--- config.mk ---
export PLATFORM = ihp-sg13g2
export DESIGN_NAME = inta_sequencer
export DESIGN_NICKNAME = d
export VERILOG_FILES = /design/src/rtl/inta_sequencer.sv
export SDC_FILE = /design/constraint.sdc
export NUM_CORES = 1
export LEC_CHECK = 0
export BUFFER_PORTS_ARGS = -buffer_cell sg13g2_buf_2
export CAP_MARGIN = 20
export CORE_MARGIN = 22
export CORE_UTILIZATION = 30
export CTS_CLUSTER_DIAMETER = 200
export DETAILED_ROUTE_END_ITERATION = 6
export GPL_TIMING_DRIVEN = 0
export HOLD_SLACK_MARGIN = 0.12
export SYNTH_ARGS = -nofsm -noshare
export SYNTH_HDL_FRONTEND = slang
export SYNTH_SLANG_ARGS = --single-unit
--- constraint.sdc ---
create_clock -name clk -period 1.1 [get_ports clk]
set_input_delay 0.22 -clock clk [delete_from_list [all_inputs] [get_ports clk]]
set_output_delay 0.22 -clock clk [all_outputs]
set_load 0.02 [all_outputs]
--- src/rtl/inta_sequencer.sv ---
// rtl/inta_sequencer.sv - 8086-mode two-pulse interrupt-acknowledge sequencer for an 8259-style PIC
//
// Raises INT when the priority resolver has a request. The sequencer then
// follows the two CPU INTA pulses. The first pulse freezes the winning IR id,
// or id 7 when no request is pending, and pulses isr_set. The second pulse
// drives the vector byte when this device owns the cycle.
//
// Optional feature macro: PIC_AUTO_EOI_EN
//   defined   : isr_clear pulses on the second INTA rise when aeoi_mode=1
//               and the sequence was not spurious
//   undefined : aeoi_mode is ignored and isr_clear is tied low
//
// Ports:
//   clk, reset                   clock (rising edge), async active-high reset
//   inta_neg                     CPU acknowledge strobe, active low, async to clk
//   irq_pending, irq_id          request present / winning IR from the resolver
//   vector_base                  ICW2 T7..T3
//   single_mode_flag, sp_neg     ICW1 SNGL, master(1)/slave(0) strap
//   slaves_connected_flag        ICW3 in master mode, bit n = slave on IRn
//   slave_active_interrupt_flag  cascade handler: this slave is addressed
//   aeoi_mode                    ICW4 AEOI (PIC_AUTO_EOI_EN builds only)
//   int_out                      INT to the CPU
//   interrupt_id                 latched acknowledged id
//   ack_active                   acknowledge in progress, gates cascade drive
//   isr_set, isr_clear           one-cycle ISR[interrupt_id] set / clear pulses
//   data_out, data_out_en        vector byte and data bus drive enable
module inta_sequencer #(
   parameter int SYNC_STAGES = 2
) (
   input  logic       clk,
   input  logic       reset,
   input  logic       inta_neg,
   input  logic       irq_pending,
   input  logic [2:0] irq_id,
   input  logic [4:0] vector_base,
   input  logic       single_mode_flag,
   input  logic       sp_neg,
   input  logic [7:0] slaves_connected_flag,
   input  logic       slave_active_interrupt_flag,
   input  logic       aeoi_mode,
   output logic       int_out,
   output logic [2:0] interrupt_id,
   output logic       ack_active,
   output logic       isr_set,
   output logic       isr_clear,
   output logic [7:0] data_out,
   output logic       data_out_en
);

   typedef enum logic [2:0] {
      IDLE = 3'd0,
      REQ  = 3'd1,
      ACK1 = 3'd2,
      GAP  = 3'd3,
      ACK2 = 3'd4
   } state_t;

   generate
      if (SYNC_STAGES < 2) begin : g_bad_sync
         $error("inta_sequencer: SYNC_STAGES must be at least 2");
      end
   endgenerate

   state_t                 state, state_nxt;
   logic [SYNC_STAGES-1:0] sync_q;
   logic                   inta_s, inta_d;
   logic                   fall, rise;
   logic                   own;
   logic                   spurious_q, spurious_nxt;
   logic [2:0]             id_nxt;
   logic                   isr_set_nxt, isr_clear_nxt;
   logic [7:0]             data_nxt;
   logic                   data_en_nxt;

   // The chain and the edge register reset high. A reset taken while
   // inta_neg is low therefore produces a fall only after the low level
   // propagates through the chain. Only IDLE sees that fall, and IDLE ignores it.
   always_ff @(posedge clk or posedge reset) begin
      if (reset) begin
         sync_q <= '1;
         inta_d <= 1'b1;
      end else begin
         sync_q <= {sync_q[SYNC_STAGES-2:0], inta_neg};
         inta_d <= inta_s;
      end
   end

   assign inta_s = sync_q[SYNC_STAGES-1];
   assign fall   = inta_d & ~inta_s;
   assign rise   = ~inta_d & inta_s;

   // This device owns the vector cycle in three cases. The first is single mode.
   // The second is a master whose acknowledged IR has no slave behind it.
   // The third is a slave that the cascade handler reports as addressed.
   assign own = single_mode_flag
              | (sp_neg & ~slaves_connected_flag[interrupt_id])
              | (~sp_neg & slave_active_interrupt_flag);

   always_ff @(posedge clk or posedge reset) begin
      if (reset) begin
         state        <= IDLE;
         interrupt_id <= 3'd0;
         spurious_q   <= 1'b0;
         isr_set      <= 1'b0;
         isr_clear    <= 1'b0;
         data_out     <= 8'h00;
         data_out_en  <= 1'b0;
      end else begin
         state        <= state_nxt;
         interrupt_id <= id_nxt;
         spurious_q   <= spurious_nxt;
         isr_set      <= isr_set_nxt;
         isr_clear    <= isr_clear_nxt;
         data_out     <= data_nxt;
         data_out_en  <= data_en_nxt;
      end
   end

   always_comb begin
      state_nxt     = state;
      id_nxt        = interrupt_id;
      spurious_nxt  = spurious_q;
      isr_set_nxt   = 1'b0;
      isr_clear_nxt = 1'b0;
      data_nxt      = data_out;
      data_en_nxt   = data_out_en;

      case (state)
         IDLE: begin
            if (irq_pending) begin
               state_nxt = REQ;
            end
         end

         // INT stays raised even if the request goes away. An acknowledge
         // that arrives with no request pending is answered with IR7 and
         // does not set the ISR.
         REQ: begin
            if (fall) begin
               state_nxt = ACK1;
               if (irq_pending) begin
                  id_nxt       = irq_id;
                  isr_set_nxt  = 1'b1;
                  spurious_nxt = 1'b0;
               end else begin
                  id_nxt       = 3'd7;
                  spurious_nxt = 1'b1;
               end
            end
         end

         ACK1: begin
            if (rise) begin
               state_nxt = GAP;
            end
         end

         GAP: begin
            if (fall) begin
               state_nxt = ACK2;
               if (own) begin
                  data_nxt    = {vector_base, interrupt_id};
                  data_en_nxt = 1'b1;
               end
            end
         end

         ACK2: begin
            if (rise) begin
               state_nxt   = IDLE;
               data_nxt    = 8'h00;
               data_en_nxt = 1'b0;
`ifdef PIC_AUTO_EOI_EN
               isr_clear_nxt = aeoi_mode & ~spurious_q;
`endif
            end
         end

         default: begin
            state_nxt = IDLE;
         end
      endcase
   end

`ifndef PIC_AUTO_EOI_EN
   logic unused_aeoi;
   assign unused_aeoi = aeoi_mode ^ spurious_q;
`endif

   // These outputs decode the registered state. Reset therefore drops INT and
   // the cascade gate at once, without waiting for a clock edge.
   assign int_out    = (state == REQ);
   assign ack_active = (state == ACK1) || (state == GAP) || (state == ACK2);

endmodule

=== Word-level counts from Yosys, hierarchy flattened ===
Cells that the tools add are included.
Widths: inputs -> output; s select.

* Register bits: 19
* Input bits: 24

* Order comparisons: 1
* Equal/unequal tests: 10
* Mux-type cells: 20
* Bitwise gates (word level): 10
* Reduce and logical (&&, ||, !) cells: 7

{| class="wikitable"
|+ Operator list
! operator !! number
|-
| $mux 8 || 3
|-
| $mux 3 || 6
|-
| $pmux 8 s2 || 1
|-
| $pmux 3 s5 || 1
|-
| $ne 2x2->1 const B || 5
|-
| $mux 1 || 7
|-
| $eq 3x2->1 const B || 2
|-
| $reduce_and 5->1 || 1
|-
| $and 1x1->1 || 4
|-
| $lt 3x4->1 const B || 1
|-
| $not 1->1 || 4
|-
| $reduce_and 4->1 || 1
|-
| $bmux 1 s3 || 1
|-
| $eq 3x1->1 const B || 1
|-
| $eq 3x3->1 const B || 1
|-
| $logic_not 3->1 || 1
|-
| $logic_or 1x1->1 || 2
|-
| $ne 2x1->1 const B || 1
|-
| $or 1x1->1 || 2
|-
| $pmux 1 s2 || 1
|-
| $reduce_and 2->1 || 1
|-
| $reduce_bool 2->1 || 1
|}

=== Logic depth before layout (Yosys ltp) ===
Gate-level depths: netlist (run 1).

* Depth after elaboration: 9
* Depth in mapped cells: 6
* Depth with buffers taken out: 4

=== Worst setup path before layout (run 1) ===
No wires, ideal clock.

* Path kind: register to register
* Start: reg interrupt_id[0]
* End: reg data_out[3]
* Library setup time: 122 ps
* Arrival: 1127 ps
* Path slack: -149 ps
* Cell stages (with the launch flop): 7
* Buffers on the path: 2
* Period minus slack after synthesis: 1249 ps
* Path through: dfrbpq_1 buf_8 mux2_1 mux4_1 a22oi_1 buf_4 mux2_1

* Cells in the longest elaborated chain, start to end: 8

{| class="wikitable"
|+ Ends and longest elaborated chain
! element !! line !! text
|-
| start, declared || 42 || <nowiki>output logic [2:0] interrupt_id,</nowiki>
|-
| start signal, assigned || 110 || <nowiki>interrupt_id <= id_nxt;</nowiki>
|-
| $bmux 1 s3 || 96 || <nowiki>| (sp_neg & ~slaves_connected_flag[interrupt_id])</nowiki>
|-
| $mux 1 (implied by the code) || 96 ||
|-
| $not 1->1 || 96 ||
|-
| $and 1x1->1 || 96 ||
|-
| $or 1x1->1 || 96 ||
|-
| $or 1x1->1 || 97 || <nowiki>| (~sp_neg & slave_active_interrupt_flag);</nowiki>
|-
| $ne 2x2->1 (no source line) || - ||
|-
| $reduce_and 4->1 (no source line) || - ||
|-
| end signal, assigned || 114 || <nowiki>data_out <= data_nxt;</nowiki>
|-
| end, declared || 46 || <nowiki>output logic [7:0] data_out,</nowiki>
|}

Every way passes these cells. The select of a mux whose other input is x is not followed.
A chain may end at the register's enable or synchronous reset.

=== Worst setup path in the final report (run 1) ===
* Start: reg interrupt_id[0]
* End: reg data_out[7]

Same word-level chain as after synthesis.

==> reports/results.ini, run 1 <==
[synthesis]
yosysMostFrequentCell=dfrbpq_1
synth.net_count=123
yosysTopAreaCellShare_pct=51.8
yosys-top-cells-area=dfrbpq_1 (52%), mux2_1 (9.1%), nand3_1 (5.1%)
syn_area_um2=1800
ys.flop_type=dfrbpq_1
ys_warn_count=1
seq_area_frac_synth_pct=51.8
yosys.area.top_type=dfrbpq_1
ys_top_cells_by_count=dfrbpq_1 (19), nand3_1 (10), mux2_1 (9), nor2_1 (7), and2_1 (6)
synthCells=99
yosys.cell_types.count=25
yosys_register_bits=19
postSynthAreaPerCell_um2=18.1

[worst_setup_path]
crit_slowest_cell=dfrbpq_2
critPathMostFrequentCell=mux2_1
startpoint_type=flop
worstPathCellList=mux2_1, mux4_1, a22oi_1, buf_4, mux2_1
crit_buf_inv=1
reg2reg_to=data_out[7]
crit_type=reg2reg
regToRegStartpoint=interrupt_id[0]
crit_path_end_kind=flop
r2r_slack_ps=-10
reg2regPathDepth=5
worstPathArrival_ps=1180
path_max_fanout=5
critPathRequiredTime_ps=1170
critPathTopFamily=multiplexers
slowest_delay_ps=220

[routing]
postRouteAntennaNets=0
drtIter0Drc=46
wl_metal4_um=86
route.detailed.drc=0
metal3WireLength_um=1470
viasPerCell=5.55
wirelength_um=3800
wl_metal2_um=2240
wl_per_cell_um=24.2
drt-pass1-iter-count=4
vias=871

[sta]
fmax_mhz=900
slew_violations=0
fin_ws_ps=-10.7
fin_worst_skew_ps=4.10
min_period_over_period_pct=101
rsz0062_at_grt=true
worstMarginPinSlew_ps=224
final-hold-violation-count=0
drv_fanout=0
fin_crit_ps=1110
setup_violations=5
max_slew_margin_pct=91.0
hold_ws_ps=137

[clock_tree]
cts.clk_slew.worst_paths_ps=40
worstSkewPairLatency_ps=190
cts_tree=done
cts_buffers=5
ctsHoldBuffers=0
clk_path_buf_depth=2
clock_sinks=19
htree_num_levels=2
cts_root_buffer=buf_4

[placement]
hpwl_um=3070
gp_congestion=0.502
dp.cells=140
io_buffers=37
dpl-instance-area_um2=2160
dp_slack_ps=-181

[floorplanning]
fp-row-count=20
dieWidth_um=121
fp.coreArea_um2=5840
dieArea_um2=14700
num_io_pins=40
die_h_um=121
start_util_pct=30.7
taps=0

[power]
peakVddDrop_v=0.00665
power_mw=2.46
p_leak_nw=231
power_density_nw_per_um2=1050

[final_layout]
antennaDiodeCount=0
layout.nets=180
multi_input_area_um2=786
nFillCells=379
register_area_um2=933
area_growth_pct=30.1
final_cells=157
design_area_um2=2340
drive_above_1_share_pct=31.8

[grt]
grt_usage_pct=3.86
antenna_found_initial=0
grt_pass1_vias=919
gr-total-overflow=0
grt_max_degree=9
grt_pass1_wl_um=6010

[outcome]
status=finished, violations left
violations=negative setup slack

[worst_hold_path]
worstHoldStart=inta_neg
min_path_cells=2
hp-class=in2reg
holdPathEnd=sync_q[0]

[job]
maxCapViolations=0

worst max path at each step:
| stage | from | end | slack (ps) | cells past startpoint |
|---|---|---|---|---|
| after floorplan | interrupt_id[0] | data_out[3] | -100 | 6 |
| after global placement | interrupt_id[0] | data_out[6] | -130 | 6 |
| after detailed placement | state[2] | data_out[6] | -180 | 7 |
| after CTS | interrupt_id[0] | data_out[7] | -20 | 5 |
| after global routing | interrupt_id[0] | data_out[7] | -60 | 5 |
| final | interrupt_id[0] | data_out[7] | -10 | 5 |
placed cells by master (no fill, tap or decap), drive strengths merged, types with 4 or more instances in the layout:
cell / n
or3: 4
and2: 6
a21oi: 5
dfrbpq: 19
nand2: 5
buf: 61
nor2b: 4
mux2: 9
inv: 6
nand3: 10
nor2: 7
power breakdown:
part	switching, mW	internal, mW
clock	0.151	0.190
combinational	0.395	0.389
sequential	0.119	1.22
through the flow:
stage / util [%] / setup TNS, ps
final: 40.0 / -23.1
after CTS: 39.4 / -69.6
after global routing: 40.0 / -294
after global placement: 36.5 / -621
after detailed placement: 37.0 / -996
after floorplan: - / -508
worst register-to-register path, delay by kind of cell, from the launching register on:
kind                   cells  stage delay (ps)
flip-flops                 1              220
AO/OA/AOI/OAI              1               90
multiplexers               3              540
buffers and inverters      1              140
registers in the layout, indices dropped and copies added, names as in the netlist:
name,flops
data_out,8
interrupt_id,3
state,3
sync_q,2
data_out_en,1
inta_d,1
isr_set,1
layout make-up:
type | count | area share (%)
sequential | 19 | 39.9
multi-input combinational | 70 | 33.6
timing repair buffer | 51 | 19.5
clock buffer | 7 | 3.73
buffer | 3 | 1.55
inverter | 5 | 1.16
tie | 1 | 0.311
clock inverter | 1 | 0.233
logic make-up after synthesis:
| family | Yosys count | share of synthesized area [%] |
|---|---|---|
| flip-flops | 19 | 51.8 |
| AND/OR/NAND/NOR | 47 | 24.0 |
| XOR/XNOR | 1 | 0.808 |
| multiplexers | 10 | 11.2 |
| buffers and inverters | 9 | 4.85 |
| AO/OA/AOI/OAI | 12 | 6.86 |
| other | 1 | 0.404 |
what timing repair did:
item,in CTS,in global routing
setup buffers,8,3
gates cloned,0,0
gates resized for setup,4,3
pin swaps,3,2
setup endpoints to repair,11,13
per-layer routing:
metal	share of wire, %	track usage, %
Metal5	0	0
Metal4	2.3	0
Metal3	39	5.28
Metal2	59	10.9
Power figures use the tool's default switching activity.
==> run 2, diff against run 1 <==
--- a/config.mk
+++ b/config.mk
@@ -6,13 +6,14 @@
 export NUM_CORES = 1
 export LEC_CHECK = 0
 export BUFFER_PORTS_ARGS = -buffer_cell sg13g2_buf_2
-export CAP_MARGIN = 20
+export CAP_MARGIN = 0
 export CORE_MARGIN = 22
-export CORE_UTILIZATION = 30
+export CORE_UTILIZATION = 43
 export CTS_CLUSTER_DIAMETER = 200
 export DETAILED_ROUTE_END_ITERATION = 6
 export GPL_TIMING_DRIVEN = 0
 export HOLD_SLACK_MARGIN = 0.12
+export PLACE_DENSITY = 0.74
 export SYNTH_ARGS = -nofsm -noshare
 export SYNTH_HDL_FRONTEND = slang
 export SYNTH_SLANG_ARGS = --single-unit
==> reports/results.ini, run 2 (synthesis gave the netlist of run 1 again) <==
[outcome]
violations=negative setup slack
status=finished, violations left

[sta]
setup_violations=5
rsz0062_at_grt=true
min_period_over_period_pct=102
fin_worst_skew_ps=11.7
fin_crit_ps=1120
max_slew_margin_pct=91.1
fin_ws_ps=-23.9
final-hold-violation-count=0
fmax_mhz=890
drv_fanout=0
slew_violations=0
worstMarginPinSlew_ps=223

[final_layout]
largest-register=data_out
layout.nets=186
mostFrequentLayoutCell=buf_2
final_cell_mix=buf_2 (44), buf_1 (20), dfrbpq_1 (15)
drive_above_1_share_pct=32.5
register_area_um2=938
multi_input_area_um2=786
nFillCells=216
antennaDiodeCount=0
reg.largest.list=data_out (8), interrupt_id (3), state (3)
area_growth_pct=31.5
final_util_pct=60.7
largest_reg_flops=8

[floorplanning]
taps=0
start_util_pct=46.2
dieWidth_um=109
num_io_pins=40
fp-row-count=16
dieArea_um2=11800
fp.coreArea_um2=3890
die_h_um=109

[grt]
antenna_found_initial=0
grt_pass1_vias=894
grt_pass1_wl_um=6190
grt_usage_pct=4.87
gr-total-overflow=0
grt_max_degree=9

[placement]
gp_congestion=0.517
io_buffers=37
hpwl_um=3080

[worst_setup_path]
worstPathArrival_ps=1200
crit_type=reg2reg
critPathRequiredTime_ps=1170
reg2regPathDepth=5
crit_path_end_kind=flop
path_max_fanout=6
startpoint_type=flop

[routing]
wirelength_um=4110
wl_metal4_um=78
route.detailed.drc=0
vias=903
wl_metal2_um=2590
drt-pass1-iter-count=4
postRouteAntennaNets=0
wl_per_cell_um=25.2
drtIter0Drc=83
metal3WireLength_um=1440
viasPerCell=5.54

[job]
maxCapViolations=0

[clock_tree]
cts.clk_slew.worst_paths_ps=60
clock_sinks=19
cts_tree=done
clk_path_buf_depth=2
cts_buffers=5
worstSkewPairLatency_ps=200
cts_root_buffer=buf_2
htree_num_levels=2

[power]
p_leak_nw=108
peakVddDrop_v=0.0102
power_density_nw_per_um2=1040
power_mw=2.45

[worst_hold_path]
min_path_cells=0
hp-class=reg2reg

[run 2: through the flow]
stage / setup TNS [ps] / std cells / hold slack, ps / area, µm² / worst slack (ps)
6_report: -85.5 / 163 / 203 / 2360 / -23.9
5_1_grt: -442 / 163 / 197 / 2360 / -78.3
4_1_cts: -98.3 / 159 / 201 / 2320 / -25.9
3_5_place_dp: -801 / 140 / 187 / 2160 / -163
3_3_place_gp: -596 / 136 / 186 / 2130 / -123
2_1_floorplan: -508 / 99 / 184 / 1800 / -102
[run 2: critical path, cell delays in order (launching register included)]
cell      delay, ps
dfrbpq_2        240
mux2_1          170
mux4_1          210
a22oi_1          90
buf_4           130
mux2_1          160
[run 2: repair_timing]
item	CTS	global route
pin swaps	4	3
endpoints found under the setup margin	11	15
resized for setup	4	6
setup buffers	11	5
hold buffers	1	0
endpoints found under the hold margin	1	0
gates cloned	0	0
[run 2: metal layers]
layer / global-route usage (%) / up-vias / part of all wire, %
Metal3: 5.82 / 13 / 35
Metal2: 14.9 / 405 / 63
Metal1: - / 485 / -
Metal4: 0 / 0 / 1.9
Metal5: 0 / - / 0
[run 2: path summary, 6_finish.rpt]
path	startpoint	end	slack [ps]
max reg2reg	interrupt_id[0]	data_out[7]	-20
min in group asynchronous	reset	state[2]	360
min	sync_q[0]	sync_q[1]	200
max in group asynchronous	reset	data_out[6]	430
max	interrupt_id[0]	data_out[7]	-20
min reg2reg	sync_q[0]	sync_q[1]	200
[run 2: cell type report]
class                           instances  share of cell area, %
Buffer                                  2                  0.922
Clock buffer                            7                   2.53
Clock inverter                          1                  0.230
Inverter                                5                   1.15
Multi-Input combinational cell         70                   33.3
Sequential cell                        19                   39.7
Tie cell                                1                  0.307
Timing Repair Buffer                   58                   21.9
[run 2: report_power, final]
group | total, mW | switching, mW | internal [mW]
clock | 0.271 | 0.158 | 0.113
combinational | 0.825 | 0.416 | 0.409
sequential | 1.35 | 0.128 | 1.22
total | 2.45 | 0.702 | 1.74
==> run 3, diff against run 2 <==
--- a/config.mk
+++ b/config.mk
@@ -5,13 +5,13 @@
 export SDC_FILE = /design/constraint.sdc
 export NUM_CORES = 1
 export LEC_CHECK = 0
+export ABC_CLOCK_PERIOD_IN_PS = 1100
 export BUFFER_PORTS_ARGS = -buffer_cell sg13g2_buf_2
 export CAP_MARGIN = 0
 export CORE_MARGIN = 22
 export CORE_UTILIZATION = 43
 export CTS_CLUSTER_DIAMETER = 200
 export DETAILED_ROUTE_END_ITERATION = 6
-export GPL_TIMING_DRIVEN = 0
 export HOLD_SLACK_MARGIN = 0.12
 export PLACE_DENSITY = 0.74
 export SYNTH_ARGS = -nofsm -noshare
==> constraint.sdc (replaced) <==
create_clock -name clk -period 1.1 [get_ports clk]
set_input_delay 0.22 -clock clk [delete_from_list [all_inputs] [get_ports clk]]
set_output_delay 0.22 -clock clk [all_outputs]
set_load 0.005 [all_outputs]
==> reports/results.ini, run 3 (synthesis gave the netlist of run 1 again) <==
[outcome]
status=finished, violations left
violations=negative setup slack

[power]
clkPwrFrac_pct=12.1
power_density_nw_per_um2=981
seq_power_share_pct=58.6
power_mw=2.27
peakVddDrop_v=0.00769
p_leak_nw=112
p_sw_mw=0.550
p_int_mw=1.72
p_comb_share_pct=29.3
swShare_pct=24.3

[floorplanning]
taps=0
dieArea_um2=11800
die_h_um=109
dieWidth_um=109
fp-row-count=16
fp.coreArea_um2=3890
num_io_pins=40
start_util_pct=46.2

[sta]
fin_crit_ps=1100
setup_violations=3
slew_violations=0
drv_fanout=0
worstMarginPinSlew_ps=201
rsz0062_at_grt=true
fin_worst_skew_ps=8.85
final-hold-violation-count=0
fin_ws_ps=-2.60
max_slew_margin_pct=92.0
fmax_mhz=907
min_period_over_period_pct=100

[clock_tree]
cts_root_buffer=buf_2
worstSkewPairLatency_ps=200
clk_path_buf_depth=2
cts_buffers=5
htree_num_levels=2
clock_sinks=19
cts.clk_slew.worst_paths_ps=60
cts_tree=done

[final_layout]
layout.nets=180
final_cell_mix=buf_2 (45), dfrbpq_1 (16), buf_1 (13)
mostFrequentLayoutCell=buf_2
antennaDiodeCount=0
drive_above_1_share_pct=33.1
largest_reg_flops=8
area_growth_pct=28.7
reg.largest.list=data_out (8), interrupt_id (3), state (3)
largest-register=data_out

[worst_hold_path]
min_path_cells=2
hp-class=in2reg

[routing]
drt-pass1-iter-count=4
drtIter0Drc=47
postRouteAntennaNets=0
route.detailed.drc=0
vias=858
wl_per_cell_um=23.8
wirelength_um=3740
viasPerCell=5.46

[worst_setup_path]
worstPathArrival_ps=1190
crit_type=reg2reg
critPathRequiredTime_ps=1180
reg2regPathDepth=5
crit_path_end_kind=flop
path_max_fanout=6
startpoint_type=flop

[grt]
grt_usage_pct=4.44
grt_max_degree=9
gr-total-overflow=0
grt_pass1_wl_um=5640
grt_pass1_vias=873
antenna_found_initial=0

[placement]
hpwl_um=3070
io_buffers=37
gp_congestion=0.516
dp_slack_ps=-18.4

[job]
maxCapViolations=0

==> run 3: cell types whose count changed in the layout (fill, tap and decap cells not counted), sizes merged <==
cell,change
buf,-6
==> run 3: worst paths after layout <==
| kind | startpoint | end | slack, ps |
|---|---|---|---|
| min in group asynchronous | reset | state[1] | 380 |
| setup reg to reg | interrupt_id[0] | data_out[7] | -3 |
| hold / removal | irq_pending | isr_set | 200 |
| max in group asynchronous | reset | data_out[7] | 530 |
| hold reg to reg | sync_q[0] | sync_q[1] | 220 |
| setup / recovery | interrupt_id[0] | data_out[7] | -3 |
==> run 3: power groups by stage <==
| stage | logic, mW | clock network, mW | registers (mW) |
|---|---|---|---|
| final | 0.664 | 0.275 | 1.33 |
| after CTS | 0.675 | 0.279 | 1.33 |
| after floorplan | 0.384 | 0 | 1.32 |
| after detailed placement | 0.664 | 0 | 1.33 |
| after global placement | 0.653 | 0 | 1.33 |
| after global routing | 0.739 | 0.298 | 1.35 |
==> run 3: final cells by class <==
| type | count | area (µm²) |
|---|---|---|
| multi-input cells | 70 | 778 |
| repair buffers | 54 | 497 |
| inverters | 5 | 27.2 |
| clock inverters | 1 | 5.44 |
| flip-flops and latches | 19 | 936 |
| fillers | 217 | 1580 |
| tie cells | 1 | 7.26 |
| clock buffers | 7 | 59.9 |
==> run 3: layer usage <==
layer | vias to the layer above | wire (µm) | share of wire, % | track usage (%)
Metal1 | 474 | - | - | -
Metal2 | 363 | 2340 | 62 | 13.1
Metal3 | 21 | 1350 | 36 | 5.61
Metal4 | 0 | 61 | 1.6 | 0
Metal5 | - | 0 | 0 | 0
==> run 3: per-stage QoR <==
stage | utilization (%) | setup TNS [ps] | instance area [µm²] | std cells | hold slack, ps
after floorplan | - | -317 | 1800 | 99 | 184
after global placement | 56.8 | -28.8 | 2210 | 147 | 189
after detailed placement | 56.8 | -48.3 | 2210 | 147 | 187
after CTS | 59.3 | -17.8 | 2310 | 157 | 201
after global routing | 59.4 | -258 | 2310 | 157 | 190
final | 59.4 | -3.69 | 2310 | 157 | 197
==> run 3: critical path, stage by stage, from the launching register on <==
cell and delay (ps):
dfrbpq_2 230, mux2_1 170, mux4_1 210, a22oi_1 120
buf_8 120, mux2_1 150
==> run 3: repair_timing <==
action / 4_1_cts / 5_1_grt
setup buffers: 1 / 0
endpoints found under the hold margin: 1 / 0
resized for setup: 3 / 2
hold buffers: 1 / 0
setup endpoints to repair: 4 / 8
